`src/rtl/clk_gen_pkg.sv`:
```
// clk_gen_pkg -- shared constants and helpers for the programmable clock
// generator (clk_gen_prog / clk_gen_chan).
//   DIV_MIN     : smallest divisor that actually takes effect
//   CNT_W_DEF   : default divisor / counter width
//   DIV_RST_DEF : default divisor loaded into every channel at reset
//   CH_IDX_W    : width of the channel-select field of a divisor write
package clk_gen_pkg;

  localparam int unsigned DIV_MIN     = 2;
  localparam int          CNT_W_DEF   = 16;
  localparam int          DIV_RST_DEF = 16;
  localparam int          CHX_DUMMY   = 0;
  localparam int          CH_IDX_W    = 3;

  // Divisors below DIV_MIN are kept as written but behave as DIV_MIN.
  function automatic int unsigned eff_div(input int unsigned d);
    return (d < DIV_MIN) ? DIV_MIN : d;
  endfunction

endpackage

```
`src/rtl/clk_gen_chan.sv`:
```
// clk_gen_chan -- one divided-clock channel.
// Holds an active divisor, a shadow divisor and a period counter. A new
// divisor written mid-period waits in the shadow register (o_pend high) and
// is applied on the wrap edge, so no phase is ever cut short or stretched.
// Ports:
//   i_clk     : system clock, rising edge
//   i_rst_n   : asynchronous active-low reset (already release-synchronised)
//   i_en      : channel enable, level-sensitive
//   i_wr      : divisor write strobe for this channel
//   i_val     : divisor value written (period in clock cycles)
//   o_clk_out : registered divided clock
//   o_tick    : one-cycle pulse in the first cycle of every period
//   o_pend    : a written divisor is waiting for the period boundary
module clk_gen_chan
  import clk_gen_pkg::*;
#(
  parameter int CNT_W   = CNT_W_DEF,
  parameter int DIV_RST = DIV_RST_DEF
) (
  input  logic             i_clk,
  input  logic             i_rst_n,
  input  logic             i_en,
  input  logic             i_wr,
  input  logic [CNT_W-1:0] i_val,
  output logic             o_clk_out,
  output logic             o_tick,
  output logic             o_pend
);

  logic [CNT_W-1:0] r_div;
  logic [CNT_W-1:0] r_shd;
  logic [CNT_W-1:0] r_cnt;
  logic             r_pend;
  logic             r_run;
  logic             r_clk_out;
  logic             r_tick;

  logic [CNT_W-1:0] w_deff_cur;
  logic [CNT_W-1:0] w_deff_nxt;
  logic             w_last;
  logic [CNT_W-1:0] w_div_nxt;
  logic [CNT_W-1:0] w_shd_nxt;
  logic [CNT_W-1:0] w_cnt_nxt;
  logic             w_pend_nxt;
  logic             w_clk_nxt;
  logic             w_tick_nxt;

  assign w_deff_cur = CNT_W'(eff_div(32'(r_div)));

  // r_run marks that the previous cycle was counting; the first enabled
  // cycle therefore always starts at cnt=0 rather than continuing.
  assign w_last = r_run && (r_cnt >= (w_deff_cur - CNT_W'(1)));

  always_comb begin
    w_div_nxt  = r_div;
    w_shd_nxt  = r_shd;
    w_pend_nxt = r_pend;
    w_cnt_nxt  = '0;
    if (!i_en || w_last) begin
      // Period boundary (or idle): a write in this very cycle bypasses the
      // shadow, otherwise a pending shadow value becomes active.
      if (i_wr) begin
        w_div_nxt = i_val;
        w_shd_nxt = i_val;
      end else if (r_pend) begin
        w_div_nxt = r_shd;
      end
      w_pend_nxt = 1'b0;
    end else begin
      if (i_wr) begin
        w_shd_nxt  = i_val;
        w_pend_nxt = 1'b1;
      end
      w_cnt_nxt = r_run ? (r_cnt + CNT_W'(1)) : '0;
    end
  end

  // Outputs are decoded from the next-state counter so that the registered
  // clk_out/tick line up with the counter value of the same cycle.
  assign w_deff_nxt = CNT_W'(eff_div(32'(w_div_nxt)));
  assign w_clk_nxt  = i_en && (w_cnt_nxt >= (w_deff_nxt >> 1));
  assign w_tick_nxt = i_en && (w_cnt_nxt == '0);

  always_ff @(posedge i_clk or negedge i_rst_n) begin
    if (!i_rst_n) begin
      r_div     <= CNT_W'(DIV_RST);
      r_shd     <= CNT_W'(DIV_RST);
      r_cnt     <= '0;
      r_pend    <= 1'b0;
      r_run     <= 1'b0;
      r_clk_out <= 1'b0;
      r_tick    <= 1'b0;
    end else begin
      r_div     <= w_div_nxt;
      r_shd     <= w_shd_nxt;
      r_cnt     <= w_cnt_nxt;
      r_pend    <= w_pend_nxt;
      r_run     <= i_en;
      r_clk_out <= w_clk_nxt;
      r_tick    <= w_tick_nxt;
    end
  end

  assign o_clk_out = r_clk_out;
  assign o_tick    = r_tick;
  assign o_pend    = r_pend;

endmodule

```
`src/rtl/clk_gen_prog.sv`:
```
// clk_gen_prog -- programmable multi-channel clock divider.
// N_CH independent channels, each producing a registered divided clock, a
// period-start tick and a pending-divisor flag. Divisors are written one
// channel at a time through div_wr/div_ch/div_val; writes addressed to a
// channel index >= N_CH are ignored.
// Ports:
//   clk     : system clock, rising edge
//   reset   : asynchronous active-low reset, release synchronised internally
//   en      : per-channel enable
//   div_wr  : one-cycle divisor write strobe
//   div_ch  : target channel of the write
//   div_val : divisor value (period in clk cycles; 0 and 1 act as 2)
//   clk_out : per-channel divided clock
//   tick    : per-channel first-cycle-of-period pulse
//   pend    : per-channel written divisor awaiting its period boundary
module clk_gen_prog
  import clk_gen_pkg::*;
#(
  parameter int N_CH    = 3,
  parameter int CNT_W   = CNT_W_DEF,
  parameter int DIV_RST = DIV_RST_DEF
) (
  input  logic                clk,
  input  logic                reset,
  input  logic [N_CH-1:0]     en,
  input  logic                div_wr,
  input  logic [CH_IDX_W-1:0] div_ch,
  input  logic [CNT_W-1:0]    div_val,
  output logic [N_CH-1:0]     clk_out,
  output logic [N_CH-1:0]     tick,
  output logic [N_CH-1:0]     pend
);

  logic [1:0]      r_rst_sync;
  logic            w_rst_n;
  logic [N_CH-1:0] w_wr;

  // Assertion reaches the channels asynchronously through the flop reset;
  // release is delayed by two clk edges.
  always_ff @(posedge clk or negedge reset) begin
    if (!reset) begin
      r_rst_sync <= '0;
    end else begin
      r_rst_sync <= {r_rst_sync[0], 1'b1};
    end
  end

  assign w_rst_n = r_rst_sync[1];

  for (genvar g = 0; g < N_CH; g++) begin : g_ch
    assign w_wr[g] = div_wr && (div_ch == CH_IDX_W'(g));

    clk_gen_chan #(
      .CNT_W   (CNT_W),
      .DIV_RST (DIV_RST)
    ) u_chan (
      .i_clk     (clk),
      .i_rst_n   (w_rst_n),
      .i_en      (en[g]),
      .i_wr      (w_wr[g]),
      .i_val     (div_val),
      .o_clk_out (clk_out[g]),
      .o_tick    (tick[g]),
      .o_pend    (pend[g])
    );
  end

endmodule
```
`config.mk`:
```
export PLATFORM = ihp-sg13g2
export DESIGN_NAME = clk_gen_prog
export DESIGN_NICKNAME = d
export VERILOG_FILES = /design/src/rtl/clk_gen_pkg.sv /design/src/rtl/clk_gen_chan.sv /design/src/rtl/clk_gen_prog.sv
export SDC_FILE = /design/constraint.sdc
export NUM_CORES = 1
export LEC_CHECK = 0
export BUFFER_PORTS_ARGS = -buffer_cell sg13g2_buf_4
export CORE_MARGIN = 20
export CORE_UTILIZATION = 30
export CTS_BUF_LIST = sg13g2_buf_16
export CTS_CLUSTER_SIZE = 6
export DETAILED_ROUTE_END_ITERATION = 8
export MAX_ROUTING_LAYER = Metal4
export PLACE_DENSITY = 0.41
export SYNTH_ARGS = -nofsm -noshare
export SYNTH_HDL_FRONTEND = slang
export SYNTH_SLANG_ARGS = --single-unit
export TNS_END_PERCENT = 100
```
`constraint.sdc`:
```
create_clock -name clk -period 3.5 [get_ports clk]
set_input_delay 0.175 -clock clk [delete_from_list [all_inputs] [get_ports clk]]
set_output_delay 0.175 -clock clk [all_outputs]
set_load 0.02 [all_outputs]
```
`ihp-sg13g2_excerpts/config.mk`:
```
# From ihp-sg13g2/config.mk (excerpt)
# A value set with ?= is a default, which the design's own settings replace.
export DONT_USE_CELLS += \
sg13g2_lgcp_1 \
sg13g2_sighold \
sg13g2_slgcp_1 \
sg13g2_dfrbp_2
export IO_PLACER_V ?= Metal2
export IO_PLACER_H ?= Metal3
export CORE_MARGIN ?= 17.5
export PLACE_DENSITY ?= 0.65
export MIN_ROUTING_LAYER    ?= Metal2
export MAX_ROUTING_LAYER    ?= Metal5
```
`ihp-sg13g2_excerpts/tech.lef`:
```
# From ihp-sg13g2/lef/sg13g2_tech.lef (excerpt)
LAYER Metal2
  TYPE ROUTING ;
  DIRECTION VERTICAL ;
  PITCH 0.48 ;
  WIDTH 0.20 ;
END Metal2
LAYER Metal3
  TYPE ROUTING ;
  DIRECTION HORIZONTAL ;
  PITCH 0.42 ;
  WIDTH 0.20 ;
END Metal3
LAYER Metal4
  TYPE ROUTING ;
  DIRECTION VERTICAL ;
  PITCH 0.48 ;
  WIDTH 0.20 ;
END Metal4
LAYER Metal5
  TYPE ROUTING ;
  DIRECTION HORIZONTAL ;
  PITCH 0.42 ;
  WIDTH 0.20 ;
END Metal5
# From ihp-sg13g2/lef/sg13g2_stdcell.lef (excerpt)
SITE CoreSite
  CLASS CORE ;
  SIZE 0.48 BY 3.78 ;
END CoreSite
```
`ihp-sg13g2_excerpts/setRC.tcl`:
```
# From ihp-sg13g2/setRC.tcl (excerpt)
# Resistance in kohm and capacitance in pF, per um of wire. Final timing uses extracted values instead.
set_layer_rc -layer Metal2 -resistance 2.53519E-03 -capacitance 1.69121E-04
set_layer_rc -layer Metal3 -resistance 1.54329E-03 -capacitance 1.82832E-04
set_layer_rc -layer Metal4 -resistance 6.31424E-04 -capacitance 1.66454E-04
set_layer_rc -layer Metal5 -resistance 6.84051E-04 -capacitance 8.57431E-05
set_wire_rc -signal -resistance 2.07259E-03 -capacitance 1.73072E-04
set_wire_rc -clock -resistance 2.48603E-03 -capacitance 1.44812E-04
```
`ihp-sg13g2_excerpts/cells.lib`:
```
/* Parts of the Liberty data used for synthesis and timing (excerpt, values as in the source).
   Cells: for some kinds of gate, the type with the most total area after synthesis of run 1. Some
   cells of the worst setup path after layout of run 1 are included. Delay tables are given for some
   arcs of that path. The other tables are samples, cut to their first index points. Other cells,
   attributes and tables are omitted. */
/* ihp-sg13g2/lib/sg13g2_stdcell_typ_1p20V_25C.lib */
library (sg13g2_stdcell_typ_1p20V_25C) {
  delay_model : table_lookup;
  capacitive_load_unit (1,pf);
  leakage_power_unit : "1pW";
  time_unit : "1ns";
  voltage_unit : "1V";
  nom_temperature : 25;
  nom_voltage : 1.2;
  operating_conditions (sg13g2_stdcell_typ_1p20V_25C) {
    process : 1;
    temperature : 25;
    voltage : 1.2;
  }
  power_lut_template (POWER_7x7ds1) {
    variable_1 : input_transition_time;
    variable_2 : total_output_net_capacitance;
  }
  lu_table_template (TIMING_DELAY_7x7ds1) {
    variable_1 : input_net_transition;
    variable_2 : total_output_net_capacitance;
  }
  power_lut_template (passive_POWER_7x1ds1) {
    variable_1 : input_transition_time;
  }
  cell (sg13g2_dfrbpq_1) {
    area : 48.9888;
    cell_leakage_power : 510.516;
    pin (Q) {
      direction : "output";
      function : "IQ";
    }
    pin (CLK) {
      direction : "input";
      capacitance : 0.00276968;
      internal_power () {
        rise_power (passive_POWER_7x1ds1) {
          index_1 ("0.0186, 0.0966, 0.174");
          values ( \
            "0.0110468, 0.0106605, 0.0106869" \
          );
        }
      }
    }
    pin (D) {
      direction : "input";
      capacitance : 0.00141962;
    }
    pin (RESET_B) {
      direction : "input";
      capacitance : 0.00508666;
    }
    ff (IQ,IQN) {
      clear : "RESET_B'";
      clocked_on : "CLK";
      next_state : "D";
    }
  }
  cell (sg13g2_mux2_1) {
    area : 18.144;
    cell_leakage_power : 246.339;
    pin (X) {
      direction : "output";
      function : "(!S*A0)+(S*A1)";
    }
    pin (A0) {
      direction : "input";
      capacitance : 0.00278055;
    }
    pin (A1) {
      direction : "input";
      capacitance : 0.00288461;
    }
    pin (S) {
      direction : "input";
      capacitance : 0.00505031;
    }
  }
  cell (sg13g2_nand2_1) {
    area : 7.2576;
    cell_leakage_power : 81.2456;
    pin (Y) {
      direction : "output";
      function : "!(A*B)";
    }
    pin (A) {
      direction : "input";
      capacitance : 0.00288593;
    }
    pin (B) {
      direction : "input";
      capacitance : 0.00297812;
    }
  }
  cell (sg13g2_nand4_1) {
    area : 10.8864;
    pin (Y) {
      direction : "output";
      function : "!(A*B*C*D)";
      timing () {
        related_pin : "C";
        timing_sense : negative_unate;
        timing_type : combinational;
        cell_rise (TIMING_DELAY_7x7ds1) {
          index_1 ("0.0186, 0.0966, 0.174, 0.3294, 0.6408, 1.263, 2.5074");
          index_2 ("0.001, 0.0234, 0.039, 0.0648, 0.108, 0.18, 0.3");
          values ( \
            "0.0334166, 0.0978735, 0.141451, 0.213195, 0.33303, 0.532658, 0.864787", \
            "0.06469, 0.141592, 0.186053, 0.257934, 0.377684, 0.577769, 0.909488", \
            "0.0828102, 0.177369, 0.226036, 0.300052, 0.420269, 0.619504, 0.951674", \
            "0.107008, 0.234149, 0.294039, 0.379005, 0.506083, 0.707777, 1.04007", \
            "0.137936, 0.317324, 0.397594, 0.507443, 0.659153, 0.87899, 1.21906", \
            "0.172154, 0.42507, 0.538469, 0.687246, 0.890213, 1.16166, 1.54586", \
            "0.203411, 0.556403, 0.721072, 0.936954, 1.21613, 1.58419, 2.07381" \
          );
        }
      }
    }
    pin (A) {
      direction : "input";
      capacitance : 0.00287103;
    }
    pin (B) {
      direction : "input";
      capacitance : 0.00301034;
    }
    pin (C) {
      direction : "input";
      capacitance : 0.00302907;
    }
    pin (D) {
      direction : "input";
      capacitance : 0.00299934;
    }
  }
  cell (sg13g2_nor2_1) {
    area : 7.2576;
    cell_leakage_power : 82.9235;
    pin (Y) {
      direction : "output";
      function : "!(A+B)";
    }
    pin (A) {
      direction : "input";
      capacitance : 0.00304068;
    }
    pin (B) {
      direction : "input";
      capacitance : 0.00291906;
    }
  }
  cell (sg13g2_nor4_2) {
    area : 21.7728;
    pin (Y) {
      direction : "output";
      function : "!(A+B+C+D)";
      timing () {
        related_pin : "A";
        timing_sense : negative_unate;
        timing_type : combinational;
        cell_fall (TIMING_DELAY_7x7ds1) {
          index_1 ("0.0186, 0.0966, 0.174, 0.3294, 0.6408, 1.263, 2.5074");
          index_2 ("0.001, 0.0468, 0.078, 0.1296, 0.216, 0.36, 0.6");
          values ( \
            "0.0276348, 0.0841821, 0.119933, 0.178039, 0.274586, 0.434261, 0.699505", \
            "0.0613894, 0.131976, 0.169461, 0.228085, 0.324354, 0.483883, 0.749397", \
            "0.0820734, 0.169756, 0.212459, 0.275245, 0.373392, 0.533083, 0.798394", \
            "0.110979, 0.227688, 0.280856, 0.355988, 0.464765, 0.630026, 0.895643", \
            "0.150344, 0.312697, 0.384723, 0.481755, 0.616349, 0.806637, 1.08903", \
            "0.200341, 0.432484, 0.533679, 0.667275, 0.848355, 1.08963, 1.42595", \
            "0.258762, 0.586112, 0.73446, 0.92792, 1.17827, 1.51201, 1.94959" \
          );
        }
      }
    }
    pin (A) {
      direction : "input";
      capacitance : 0.00575888;
    }
    pin (B) {
      direction : "input";
      capacitance : 0.00571716;
    }
    pin (C) {
      direction : "input";
      capacitance : 0.00567206;
    }
    pin (D) {
      direction : "input";
      capacitance : 0.00553397;
    }
  }
  cell (sg13g2_o21ai_1) {
    area : 9.072;
    cell_leakage_power : 126.64;
    pin (Y) {
      direction : "output";
      function : "!((A1+A2)*B1)";
      timing () {
        related_pin : "A2";
        timing_sense : negative_unate;
        timing_type : combinational;
        cell_rise (TIMING_DELAY_7x7ds1) {
          index_1 ("0.0186, 0.0966, 0.174, 0.3294, 0.6408, 1.263, 2.5074");
          index_2 ("0.001, 0.0234, 0.039, 0.0648, 0.108, 0.18, 0.3");
          values ( \
            "0.0584838, 0.216364, 0.323736, 0.501108, 0.797254, 1.29094, 2.11355", \
            "0.0878974, 0.251992, 0.359716, 0.537206, 0.834034, 1.32767, 2.1505", \
            "0.108542, 0.286795, 0.394957, 0.572486, 0.869307, 1.3633, 2.186", \
            "0.138326, 0.351492, 0.466028, 0.646014, 0.942668, 1.43697, 2.25916", \
            "0.182284, 0.454787, 0.590403, 0.787454, 1.09313, 1.58775, 2.4096", \
            "0.246029, 0.602823, 0.773941, 1.01491, 1.36082, 1.8818, 2.7062", \
            "0.341258, 0.812032, 1.03885, 1.34698, 1.78162, 2.39048, 3.28783" \
          );
        }
      }
      internal_power () {
        related_pin : "B1";
        rise_power (POWER_7x7ds1) {
          index_1 ("0.0186, 0.0966");
          index_2 ("0.001, 0.0234, 0.039");
          values ( \
            "0.00172614, 0.00224959, 0.00224182", \
            "0.00156982, 0.00200902, 0.00204874" \
          );
        }
      }
    }
    pin (A1) {
      direction : "input";
      capacitance : 0.00337155;
    }
    pin (A2) {
      direction : "input";
      capacitance : 0.0033406;
    }
    pin (B1) {
      direction : "input";
      capacitance : 0.00320963;
    }
  }
}
```
# Yosys cells after proc, flatten, opt, wreduce, memory -nomap -nowiden
# Cells that the tools add are included.
# classes
n_addsub	6
order_cmp	12
n_eq_ne	2
muxes	27
reduce_logical	25
# ops
cell	n
two-way mux 16 bit	21
< comparator 16 x 2 -> 1 bit (second input constant)	6
adder 16 x 1 -> 16 bit (second input constant)	3
>= comparator 16 x 15 -> 1 bit	3
>= comparator 16 bit	3
zero test 16 bit	3
subtractor 16 x 1 -> 16 bit (second input constant)	3
logical AND 1 bit	12
two-way mux 1 bit	6
nonzero test 2 bit	3
equality test 3 x 1 -> 1 bit (second input constant)	1
equality test 3 x 2 -> 1 bit (second input constant)	1
zero test 1 bit	3
zero test 3 bit	1
logical OR 1 bit	3
# word_totals
regBits	158
input_bits	25
out_inout_bits	9
elab_cells	94

# Longest topological paths before layout
# Gate-level depths: netlist of run 1.
# depth
ltp_word	11
mapped_depth	20
mapped_depth_nobuf	15

# Hierarchy
# From an unflattened synthesis of run 1, not the netlist that was laid out.
# unflattened
hier_cells	1500
area_unflattened_um2	21568.6
# by_module_without_submodules
mod	n_inst	cells_each	area_per_inst_um2	seq_area_each_um2
clk_gen_chan	3	497	7129.6	2547.4
clk_gen_prog	1	9	179.6	98.0

# Least setup slack after synthesis of run 1
# No wires, ideal clock.
# synth_timing
kind	register -> register
startpoint	register g_ch[2].u_chan.r_div[7]
endpoint	register g_ch[2].u_chan.r_clk_out
setup_time_ps	122
t_arrival_ps	2345
required_ps	3378
slack_ps	1033
stages_incl_launch_ff	19
n_path_buf	4
period_less_slack_ps	2467
cell_sequence	dfrbpq_1 -> buf_16 -> nor4_2 -> and4_1 -> buf_8 -> a21o_2 -> nand4_1 -> nand3b_1 -> nor4_2 -> a221oi_1 -> buf_8 -> buf_16 -> and2_1 -> o21ai_1 -> nand4_1 -> a221oi_1 -> nor3_1 -> a221oi_1 -> o21ai_1
# synth_between
elab_chain_cells	11
word_cells_on_any_way	14
classes_between	add/sub (1); order compare (4); mux (6); reduce/logical (3)
# synth_rtl
element	line_no	text
from (decl)	clk_gen_chan.sv:30	logic [CNT_W-1:0] r_div;
from (signal assigned)	clk_gen_chan.sv:86	r_div <= CNT_W'(DIV_RST);
from (signal assigned)	clk_gen_chan.sv:94	r_div <= w_div_nxt;
< comparator 16 x 2 -> 1 bit	clk_gen_pkg.sv:17	return (d < DIV_MIN) ? DIV_MIN : d;
two-way mux 16 bit	clk_gen_pkg.sv:17	
subtractor 16 x 1 -> 16 bit	clk_gen_chan.sv:52	assign w_last = r_run && (r_cnt >= (w_deff_cur - CNT_W'(1)));
>= comparator 16 bit	clk_gen_chan.sv:52	
logical AND 1 bit	clk_gen_chan.sv:52	
logical OR 1 bit	clk_gen_chan.sv:59	if (!i_en || w_last) begin
two-way mux 16 bit	clk_gen_chan.sv:59	
< comparator 16 x 2 -> 1 bit	clk_gen_pkg.sv:17	
two-way mux 16 bit	clk_gen_pkg.sv:17	
>= comparator 16 x 15 -> 1 bit (*)	clk_gen_chan.sv:81	assign w_clk_nxt = i_en && (w_cnt_nxt >= (w_deff_nxt >> 1));
logical AND 1 bit (*)	clk_gen_chan.sv:81	
named net g_ch[2].u_chan.w_clk_nxt	clk_gen_chan.sv:45	logic w_clk_nxt;
to (signal assigned)	clk_gen_chan.sv:99	r_clk_out <= w_clk_nxt;
to (decl)	clk_gen_chan.sv:35	logic r_clk_out;
# The timed path passes the listed nets; every way through them passes the cells marked *.
# A chain may end at the register's enable or synchronous reset.

# Worst setup path after layout of run 1
# layout_timing
startpoint	register g_ch[2].u_chan.r_div[8]
endpoint	register g_ch[2].u_chan.r_clk_out
# The elaborated chain is that of the path after synthesis.

# Cells and area after synthesis of run 1, for the excerpt's cell types
# synth_cell_usage
lib_cell	n	total_area_um2
dfrbpq_1	158	7740.2
o21ai_1	166	1506.0
nor2_1	147	1066.9
mux2_1	50	907.2
nand2_1	116	841.9
nand4_1	43	468.1
nor4_2	12	261.3
types not in the excerpt (33)	875	8737.4
total	1567	21528.9

# Slew, load and delay along the final worst setup path of run 1
# With extracted wires. A load is pins plus wire; the timer also models wire resistance, so a delay can differ from the table's value at that load.
# layout_path_start
kind	register -> register
launch_clk_at_ns	0.2944
# layout_arcs
lib_cell	pins	edge_in_out	input_wire_delay_ns	input_transition_ns	fanout	load_pF	arc_delay_ns
dfrbpq_1	CLK to Q	rise to fall	0.0000	0.0225	8	0.0403	0.2480
nor4_2	A to Y	fall to rise	0.0007	0.1286	7	0.0339	0.3418
nand3_1	C to Y	rise to fall	0.0004	0.3317	2	0.0094	0.1882
nand4_1	C to Y	fall to rise	0.0001	0.1239	1	0.0066	0.0916
nand4_1	B to Y	rise to fall	0.0001	0.0659	2	0.0126	0.1808
nor4_2	A to Y	fall to rise	0.0002	0.1695	1	0.0139	0.2306
nor4_2	A to Y	rise to fall	0.0003	0.1776	1	0.0046	0.0896
a221oi_1	A2 to Y	fall to rise	0.0000	0.0575	2	0.0143	0.2524
buf_1	A to X	rise to rise	0.0003	0.2365	6	0.0299	0.2015
buf_1	A to X	rise to rise	0.0002	0.1286	7	0.0298	0.1757
buf_1	A to X	rise to rise	0.0004	0.1276	7	0.0324	0.1828
a21o_1	A1 to X	rise to rise	0.0006	0.1381	1	0.0039	0.1395
nand4_1	C to Y	rise to fall	0.0000	0.0339	1	0.0058	0.1229
nand4_1	D to Y	fall to rise	0.0001	0.1115	1	0.0063	0.0902
o21ai_1	B1 to Y	rise to fall	0.0001	0.0651	1	0.0060	0.0665
nor3_1	A to Y	fall to rise	0.0001	0.0592	1	0.0102	0.1717
a221oi_1	B2 to Y	rise to fall	0.0002	0.1654	1	0.0087	0.1370
o21ai_1	A2 to Y	fall to rise	0.0001	0.0991	1	0.0016	0.0929
# layout_path_end
t_arrival_ns	3.3019
required_ns	3.6649
slack_ns	0.3630

==> results.md, run 1 <==
* Status: complete, but fails checks
* Violated checks: fanout limit
* Floorplan row count at 70
* Lkg Pwr at around 3100 nW
* Total congestion overflow at 0
* Reg2reg start: g_ch[2].u_chan.r_div[8]
* Metal4 Routed Length at approximately 2000 µm
* Yosys cell types at 40
* Pins over their fanout limit at 1
* Pin count of the biggest net entering global routing at 17
* Via density at around 7
* Max_cap viols at 0
* Startpoint types: flop
* Clock-pin slew of the registers on the worst-case setup and hold paths at around 20 ps
* WL Metal3 at ~25,000 µm
* Remaining DRCs at 0
* Slew Viols, Final at 0
* WL Metal2 at between 20,000 and 30,000 µm
* Clock Path Buffers at 3
* Global-route wire length before repair at roughly 84,000 µm
* Top cell type's share of synthesized area at a little over a third
* Finished Layout Cells at 1,626
* Total negative slack at 0 ps
* Hold WS at between 50 and 60 ps
* Sequential area share after synthesis at between 30% and 40%
* Root Buffer: buf_16
* Kind of critical path: reg -> reg
* Placed instance count at 1,570
* Drt first-iter violations at slightly below 700
* Tap cells at 0
* Fmax at 0.319 GHz
* Post-Syn Nets at about 1,600
* Initial Utilization at between 30% and 40%
* Dpl ws at between 200 and 300 ps
* Area growth syn-to-layout at 9.85%
* Post-synth top flop: dfrbpq_1
* Post-synthesis mux area share at around 4.2%
* Die width at 308 µm
* Share of the synthesized netlist area taken by xor and xnor gates at 3.37%
* Hold WC Path Type: in -> async
* Netlist Area Pre-Place at around 22,000 µm²
* Nets at between 1,500 and 2,000
* Synth Register Bits at about 160
* Commonest non-fill, non-tap cell in the layout: o21ai_1
* CTS Buf Count at between 40 and 50
* CP Data Required Time at between 3000 and 4000 ps
* Crit path to: g_ch[2].u_chan.o_clk_out
* DRT antenna net count at 0
* Drt wl/cell at 33.8 µm
* GRT Total Usage at 10.6%
* Clock Skews at between 5 and 6 ps
* Peak supply drop at approximately 3.6 mV
* Min Tclk post-route at between 3000 and 4000 ps
* Worst skew pair latency at ~290 ps
* Arrival @ worst endpoint at 3300 ps
* R2R Path End: g_ch[2].u_chan.o_clk_out
* Final design instance area without fill at ~24,000 µm²
* Core ar. at between 70,000 and 80,000 µm²
* Synth Instances at between 1,500 and 2,000
* Vias in the first global route at roughly 12,000
* Detailed Place HPWL at around 44,000 µm
* Die Y-Extent at about 300 µm
* Worst slew margin at 84.3%
* Tightest Pin Transition at 394 ps
* Post-Route WL at between 50,000 and 60,000 µm
* RSZ-0062 raised after global routing: no
* Antenna diode count at 0
* Antenna violations before repair at 0
* Post-synthesis area per instance at 13.7 µm²
* Area fraction in compound gates after synthesis at a little under a fifth
* Cell taking the most area after synthesis: dfrbpq_1
* RD Place Congestion at 0.595
* Crit. End Element: flop
* Clock Sinks at approximately 160
* Maximum level of the CTS H-tree at 5
* Fin crit share at 89.6%
* Top Ports at 34
* Final worst slack at about 360 ps
* CTS tree: done
* Largest family of logic cells by synthesized area: simple AND/OR/NAND/NOR gates
* IO buf count at 33
* Pwr dens at 325 nW/µm²
* Yosys warning count at 1
* Area contributors post-synth: dfrbpq_1, o21ai_1, nor2_1
* Share of post-route cells with drive strength above 1 at 7.26%
* Post-synthesis simple-gate area fraction at roughly 28%
* Final hold vios at 0
* Finish-stage setup viols at 0
* Worst R2R Setup Slack at 360 ps
* Critical path origin: g_ch[2].u_chan.r_div[8]
* Util after Layout at 33.4%
* Placed Area at about 21,000 µm²
* TritonRoute pass-1 iters at 5
* FF-to-FF path depth at 17
* CP max FO at 8
* Most frequent cells in the layout: o21ai_1, dfrbpq_1, nor2_1
* Total power at 7.68 mW
* Via count at around 11,000
* Area of the die at 94,800 µm²
==> flip-flops by register name, indices dropped and copies added, names as in the netlist <==
name / count
g_ch.u_chan.r_shd: 48
g_ch.u_chan.o_pend: 3
g_ch.u_chan.o_tick: 3
r_rst_sync: 2
g_ch.u_chan.o_clk_out: 3
g_ch.u_chan.r_cnt: 48
g_ch.u_chan.r_run: 3
g_ch.u_chan.r_div: 48
==> area by class of cell <==
cell class | instances | area, µm²
clock buffer | 49 | 2220
clock inverter | 2 | 10.9
fill | 4725 | 47100
inverter | 100 | 546
multi-input combinational | 1141 | 11600
sequential | 158 | 7740
tie | 1 | 7.26
timing repair buffer | 175 | 1550
==> routing by layer <==
layer	share of wire (%)	GRT usage, %
Metal5	0	-
Metal4	3.6	0.108
Metal3	46	12.7
Metal2	50	18.4
==> cells in the mapped netlist (12+ instances only) <==
cell and n:
nor2_1 147, nand2b_1 64, nor3_1 46, nand4_1 43
nand3b_1 13, nand2_1 116, inv_1 99, nor4_1 33
a21oi_1 87, buf_2 27, a221oi_1 34, xor2_1 13
mux2_1 50, a21o_1 28, or2_1 20, xnor2_1 37
nor2b_1 33, buf_4 21, dfrbpq_1 158, and2_1 32
nand3_1 47, nor4_2 12, buf_1 106, a22oi_1 69
o21ai_1 166
==> power breakdown <==
part	switching (mW)	total [mW]	internal, mW
sequential	0.287	3.20	2.91
clock	0.758	2.79	2.03
combinational	1.06	1.69	0.628
==> how the worst min path moves through the flow <==
stage | start | to | slack [ps] | cells after the start
after detailed placement | r_rst_sync[0] | r_rst_sync[1] | 180 | 0
after global placement | r_rst_sync[0] | r_rst_sync[1] | 190 | 0
after global routing | reset | r_rst_sync[0] | 20 | 1
final | reset | r_rst_sync[0] | 60 | 1
after floorplan | r_rst_sync[0] | r_rst_sync[1] | 180 | 0
after CTS | reset | r_rst_sync[0] | 20 | 1
==> timing repair <==
| item | CTS | global route |
|---|---|---|
| endpoints found under the hold margin | 3 | 0 |
| setup endpoints to repair | 0 | 1 |
| setup buffers | 0 | 2 |
| hold buffers | 3 | 0 |
| resized for setup | 0 | 1 |
==> cells by family (layout without fill, tap and decap cells) <==
family,count (synthesis),count (layout)
AOI/OAI and AO/OA,388,388
xor gates and xnor gates,50,50
buffers and inverters,267,326
DFF,158,158
muxes,50,50
other,1,1
and+or+nand+nor,653,653
==> worst max-delay path, stage by stage, from the launching register on <==
cell	delay, ps
dfrbpq_1	250
nor4_2	340
nand3_1	190
nand4_1	90
nand4_1	180
nor4_2	230
nor4_2	90
a221oi_1	250
buf_1	200
buf_1	180
buf_1	180
a21o_1	140
nand4_1	120
nand4_1	90
o21ai_1	70
nor3_1	170
a221oi_1	140
o21ai_1	90
Note: power is estimated with default switching activity, not from simulation.
==> inputs of run 2 (changes only) <==
--- a/config.mk
+++ b/config.mk
@@ -5,6 +5,7 @@
 export SDC_FILE = /design/constraint.sdc
 export NUM_CORES = 1
 export LEC_CHECK = 0
+export ABC_AREA = 1
 export BUFFER_PORTS_ARGS = -buffer_cell sg13g2_buf_4
 export CORE_MARGIN = 20
 export CORE_UTILIZATION = 30
@@ -12,7 +13,7 @@
 export CTS_CLUSTER_SIZE = 6
 export DETAILED_ROUTE_END_ITERATION = 8
 export MAX_ROUTING_LAYER = Metal4
-export PLACE_DENSITY = 0.41
+export PLACE_DENSITY = 0.42
 export SYNTH_ARGS = -nofsm -noshare
 export SYNTH_HDL_FRONTEND = slang
 export SYNTH_SLANG_ARGS = --single-unit
==> run 2 against run 1 <==
The run still ends with fanout limit unresolved. Combinational power fell by 37%. Via count fell by 19%. Worst setup slack got worse by 67 ps. Routed wire length fell by 25%. Highest routed layer unchanged.
==> results.md, run 2 <==
* Status: complete, but fails checks
* Violated checks: fanout limit
* Share of the synthesized netlist area taken by xor and xnor gates at 2.39% (-0.98 points)
* Total negative slack at 0 ps (unchanged)
* Metal4 Routed Length at 354 µm (-82%)
* Final design instance area without fill at 21,800 µm² (-7.9%)
* Post-Syn Nets at 1,431 (-10%)
* TritonRoute pass-1 iters at 4 (-1)
* Post-synth top cells: nand2_1, nor2_1, inv_1
* Final hold vios at 0 (unchanged)
* Root Buffer: buf_16
* Post-Route WL at 41,400 µm (-25%)
* Detailed Place HPWL at 32,900 µm (-25%)
* CP max-delay cell: nor3_2
* Fin crit share at 91.6% (+1.9 points)
* Pwr dens at 310 nW/µm² (-4.5%)
* Worst R2R Setup Slack at 300 ps (-70 ps)
* Pins over their fanout limit at 1 (unchanged)
* Top cell by count, worst path: nand2_2
* Via density at 5.76 (-18%)
* Cell taking the most area after synthesis: dfrbpq_1
* Tap cells at 0 (unchanged)
* Nets at 1,624 (-1.6%)
* Footprint of the multi-input gates at 8640 µm² (-25%)
* Worst skew pair latency at 290 ps (about the same)
* Top cell type's share of synthesized area at 42.5% (+6.5 points)
* Dpl ws at 68.1 ps (-192 ps)
* Global-route wire length before repair at 64,200 µm (-23%)
* DRT antenna net count at 0 (unchanged)
* Hold WC Path Type: in -> async
* Finish-stage setup viols at 0 (unchanged)
* Fmax at 0.312 GHz (-2.1%)
* CP Data Required Time at 3670 ps (about the same)
* IO buf count at 33 (unchanged)
* Peak supply drop at 4.57 mV (+26%)
* Final worst slack at 296 ps (-67.3 ps)
* Sequential area share after synthesis at 42.5% (+6.5 points)
* Hold WS at 61.9 ps (+2.81 ps)
* Lkg Pwr at 2470 nW (-19%)
* Post-synthesis simple-gate area fraction at 32.6% (+4.8 points)
* Placed instance count at 1,499 (-4.5%)
* RD Place Congestion at 0.561 (-5.8%)
* Initial Utilization at 30.6% (+0.17 points)
* Top Registers: g_ch.u_chan.r_cnt: 48 flops, g_ch.u_chan.r_div: 48 flops, g_ch.u_chan.r_shd: 48 flops
* Max_cap viols at 0 (unchanged)
* Post-synth top flop: dfrbpq_1
* Die Y-Extent at 287 µm (-6.9%)
* CP max stage delay at 230 ps (-110 ps)
* Clock Sinks at 158 (unchanged)
* Kind of critical path: reg -> reg
* Drt wl/cell at 25.9 µm (-24%)
* Antenna violations before repair at 0 (unchanged)
* Tightest Pin Transition at 402 ps (+7.62 ps)
* Netlist Area Pre-Place at 18,200 µm² (-15%)
* Util after Layout at 36.6% (+3.1 points)
* Largest family of logic cells by synthesized area: simple AND/OR/NAND/NOR gates
* Layout fillers at 3,942 (-17%)
* WL Metal3 at 19,000 µm (-25%)
* Via count at 9,214 (-19%)
* Register cell area after layout at 7770 µm² (+0.42%)
* Maximum level of the CTS H-tree at 5 (unchanged)
* Yosys warning count at 1 (unchanged)
* WL Metal2 at 22,000 µm (-20%)
* Total congestion overflow at 0 (unchanged)
* Pin count of the biggest net entering global routing at 17 (unchanged)
* Finished Layout Cells at 1,599 (-1.7%)
* Area growth syn-to-layout at 19.5%
* Placed Area at 18,900 µm² (-11%)
* Antenna diode count at 0 (unchanged)
* Min Tclk post-route at 3200 ps (+67.3 ps)
* Die width at 287 µm (-6.9%)
* Vias in the first global route at 9,754 (-17%)
* GRT Total Usage at 9.32% (-1.3 points)
* Core ar. at 59,600 µm² (-16%)
* Area of the die at 82,100 µm² (-13%)
* CTS tree: done
* Synth Instances at 1,406 (-10%)
* Most frequent cells in the layout: nand2_1, nor2_1, inv_1
* Post-synthesis mux area share at 0.398% (-3.8 points)
* CTS Buf Count at 49 (unchanged)
* CP max FO at 8 (unchanged)
* Area fraction in compound gates after synthesis at 11.6% (-6.8 points)
* Crit. End Element: flop
* Clock Path Buffers at 3 (unchanged)
* Worst slew margin at 84.0% (-0.30 points)
* Synth Register Bits at 158 (unchanged)
* Slew Viols, Final at 0 (unchanged)
* Floorplan row count at 64 (-8.6%)
* Drt first-iter violations at 419 (-40%)
* Remaining DRCs at 0 (unchanged)
* Clock-pin slew of the registers on the worst-case setup and hold paths at 20 ps (about the same)
* Post-synthesis area per instance at 13.0 µm² (-5.6%)
* Yosys cell types at 33 (-18%)
* Startpoint types: flop
* Clock Skews at 6.61 ps (+1.23 ps)
* Arrival @ worst endpoint at 3380 ps (+80 ps)
* Commonest non-fill, non-tap cell in the layout: nand2_1
* Area contributors post-synth: dfrbpq_1, nand2_1, nor2_1
* Share of post-route cells with drive strength above 1 at 15.3% (+8.0 points)
* Top Ports at 34 (unchanged)
* Total power at 6.75 mW (-12%)
* Most common cell in the netlist: nand2_1
run 2: routing by layer:
layer	global-route usage, %	up-vias	part of all wire (%)
Metal1	-	4973	-
Metal2	16.0	4173	53
Metal3	11.4	68	46
Metal4	0	0	0.86
Metal5	-	-	0
run 2: critical path: cells and delay by family (launching register included):
kind,cells,cell delay [ps]
AOI/OAI and AO/OA,3,320
buffers and inverters,5,410
DFF,1,200
and+or+nand+nor,29,2160
run 2: path summary, 6_finish.rpt:
| path | startpoint | endpoint | cells after the start |
|---|---|---|---|
| hold / removal | reset | r_rst_sync[0] | 1 |
| hold reg to reg | r_rst_sync[0] | r_rst_sync[1] | 0 |
| min in group clk | div_val[3] | g_ch[2].u_chan.r_shd[3] | 3 |
| setup reg to reg | g_ch[0].u_chan.r_div[6] | g_ch[0].u_chan.o_clk_out | 37 |
| max in group asynchronous | r_rst_sync[1] | g_ch[1].u_chan.r_shd[15] | 3 |
| setup / recovery | g_ch[0].u_chan.r_div[6] | g_ch[0].u_chan.o_clk_out | 37 |
run 2: repair_timing:
item                                    in CTS  in global routing
setup buffers                                0                 47
resized for setup                            0                 61
hold buffers                                 2                  0
endpoints found under the setup margin       0                  4
endpoints found under the hold margin        2                  0
run 2: kinds of logic after synthesis:
family          after synthesis
simple gates                710
mux                           4
buf+inv                     280
xor+xnor                     30
flops                       158
compound gates              223
other cells                   1
run 2: where the power goes:
| part | switching, mW | internal (mW) |
|---|---|---|
| combinational | 0.647 | 0.427 |
| sequential | 0.115 | 2.77 |
| clock | 0.761 | 2.03 |
| total | 1.52 | 5.22 |
run 2: final cells by class:
class,count,share of cell area [%]
Inverter,224,5.92
Sequential cell,158,35.7
Clock inverter,2,0.0500
Clock buffer,49,10.2
Multi-Input combinational cell,967,39.7
Tie cell,1,0.0333
Timing Repair Buffer,198,8.45
==> inputs of run 3 (changes only) <==
--- a/config.mk
+++ b/config.mk
@@ -13,7 +13,6 @@
 export CTS_CLUSTER_SIZE = 6
 export DETAILED_ROUTE_END_ITERATION = 8
 export MAX_ROUTING_LAYER = Metal4
-export PLACE_DENSITY = 0.42
 export SYNTH_ARGS = -nofsm -noshare
 export SYNTH_HDL_FRONTEND = slang
 export SYNTH_SLANG_ARGS = --single-unit
==> run 3 against run 2 <==
The run still ends with fanout limit unresolved. Register-to-register slack improved by 30 ps. Final cell count decreased by 3.1%. Critical endpoint is now g_ch[1].u_chan.o_clk_out. Die area unchanged. Sequential power about the same. Critical path depth decreased by 3. Worst hold slack improved by 4.7 ps. Clock power about the same. Maximum frequency increased by 1.0%.
==> results.md, run 3 (synthesis results as in run 2) <==
* Area growth syn-to-layout at 16.7%
* Arrival @ worst endpoint at 3340 ps (-40 ps)
* Hold WS at 66.6 ps (+4.74 ps)
* Fmax at 0.315 GHz (+1.0%)
* WL Metal2 at 19,900 µm (-9.6%)
* IO buf count at 33 (unchanged)
* WL Metal3 at 15,700 µm (-17%)
* GRT Total Usage at 8.33% (-0.99 points)
* Worst R2R Setup Slack at 330 ps (+30 ps)
* Top Ports at 34 (unchanged)
* Startpoint types: flop
* Tap cells at 0 (unchanged)
* Final hold vios at 0 (unchanged)
* Tightest Pin Transition at 369 ps (-32.4 ps)
* Status: complete, but fails checks
* Hold WC Path Type: in -> async
* Placed instance count at 1,469 (-2.0%)
* CP max stage delay at 210 ps (-20 ps)
* Via density at 5.95 (+3.2%)
* Slew Viols, Final at 0 (unchanged)
* Drt first-iter violations at 432 (+3.1%)
* Top Registers: g_ch.u_chan.r_cnt: 48 flops, g_ch.u_chan.r_div: 48 flops, g_ch.u_chan.r_shd: 48 flops
* Finish-stage setup viols at 0 (unchanged)
* Kind of critical path: reg -> reg
* TritonRoute pass-1 iters at 5 (+1)
* Clock-pin slew of the registers on the worst-case setup and hold paths at 20 ps (about the same)
* Commonest non-fill, non-tap cell in the layout: nand2_1
* Total congestion overflow at 0 (unchanged)
* Die Y-Extent at 287 µm (unchanged)
* Reg2reg start: g_ch[1].u_chan.r_div[12]
* Nets at 1,574 (-3.1%)
* Top cell by count, worst path: nand2_1
* Maximum level of the CTS H-tree at 5 (unchanged)
* Worst skew pair latency at 290 ps (about the same)
* Clock Skews at 11.0 ps (+4.38 ps)
* FF-to-FF path depth at 34 (-8.1%)
* Pwr dens at 313 nW/µm² (+1.1%)
* Crit. End Element: flop
* Clock Path Buffers at 3 (unchanged)
* Pins over their fanout limit at 1 (unchanged)
* CP max-delay cell: dfrbpq_1
* Via count at 9,215 (+0.011%)
* Max_cap viols at 0 (unchanged)
* Floorplan row count at 64 (unchanged)
* CP max FO at 7 (-1)
* Total negative slack at 0 ps (unchanged)
* Global-route wire length before repair at 58,900 µm (-8.2%)
* Peak supply drop at 4.93 mV (+7.7%)
* CTS Buf Count at 49 (unchanged)
* Post-Route WL at 37,200 µm (-10%)
* Violated checks: fanout limit
* Vias in the first global route at 9,285 (-4.8%)
* Die width at 287 µm (unchanged)
* Detailed Place HPWL at 29,600 µm (-10%)
* Remaining DRCs at 0 (unchanged)
* Area of the die at 82,100 µm² (unchanged)
* Drt wl/cell at 24.0 µm (-7.3%)
* Most frequent cells in the layout: nand2_1, nor2_1, inv_1
* Initial Utilization at 30.6% (unchanged)
* Metal4 Routed Length at 1550 µm (+340%)
* Fin crit share at 90.6% (-0.90 points)
* Core ar. at 59,600 µm² (unchanged)
* Root Buffer: buf_16
* Antenna diode count at 0 (unchanged)
* RD Place Congestion at 0.574 (+2.4%)
* Total power at 6.67 mW (-1.2%)
* DRT antenna net count at 0 (unchanged)
* Lkg Pwr at 2520 nW (+2.0%)
* CP Data Required Time at 3670 ps (about the same)
* CTS tree: done
* Share of post-route cells with drive strength above 1 at 14.2% (-1.1 points)
* Finished Layout Cells at 1,549 (-3.1%)
* Pin count of the biggest net entering global routing at 17 (unchanged)
* Worst slew margin at 85.3% (+1.3 points)
* Min Tclk post-route at 3170 ps (-31.7 ps)
* Antenna violations before repair at 0 (unchanged)
* Clock Sinks at 158 (unchanged)
* R2R Path End: g_ch[1].u_chan.o_clk_out
[run 3: cell types whose count changed in the layout (fill, tap and decap cells not counted), sizes merged]
| cell | delta |
|---|---|
| buf | -50 |
[run 3: metrics by stage]
step	area (µm²)	utilization [%]	setup WS [ps]
detailed placement	18700	31.4	61.3
floorplan	18200	-	495
global placement	18700	31.4	104
CTS	21000	35.2	54.3
finish	21300	35.7	327
global route	21300	35.7	-14.2
[run 3: how the worst max path moves through the flow]
stage          cells past startpoint                startpoint                       end  slack [ps]
6_report                          34  g_ch[1].u_chan.r_div[12]  g_ch[1].u_chan.o_clk_out         330
2_1_floorplan                      0             r_rst_sync[1]  g_ch[0].u_chan.o_clk_out         500
4_1_cts                           45   g_ch[2].u_chan.r_div[2]  g_ch[2].u_chan.o_clk_out          50
3_3_place_gp                      45   g_ch[2].u_chan.r_div[2]  g_ch[2].u_chan.o_clk_out         100
3_5_place_dp                      45   g_ch[2].u_chan.r_div[2]  g_ch[2].u_chan.o_clk_out          60
5_1_grt                           49   g_ch[2].u_chan.r_div[4]  g_ch[2].u_chan.o_clk_out         -10
[run 3: worst max-delay path: cells and delay by family, from the launching register on]
kind            cells  cell delay [ps]
compound gates      1               70
xor+xnor            1              100
simple gates       27             2110
buf+inv             5              570
flops               1              210
[run 3: cell type report]
class,instances,area (µm²)
clock buffer,49,2220
clock inverter,2,10.9
fill,3860,38300
inverter,224,1280
multi-input combinational,967,8630
sequential,158,7750
tie,1,7.26
timing repair buffer,148,1370
[run 3: repair_timing]
action                                  in CTS  in global routing
setup buffers                                0                 27
endpoints found under the setup margin       0                  4
hold buffers                                 2                  0
hold endpoints to repair                     2                  0
resized for setup                            0                 36
[run 3: metal layers]
layer / vias to the layer above / part of all wire [%] / GRT usage [%]
Metal5: - / 0 / -
Metal4: 0 / 4.2 / 0.132
Metal3: 249 / 42 / 9.29
Metal2: 4100 / 54 / 15.3
Metal1: 4866 / - / -
[run 3: power breakdown]
group          internal, mW  switching, mW  total, mW
clock                  2.03          0.746       2.78
combinational         0.394          0.610       1.00
sequential             2.76          0.122       2.89
total                  5.19           1.48       6.67
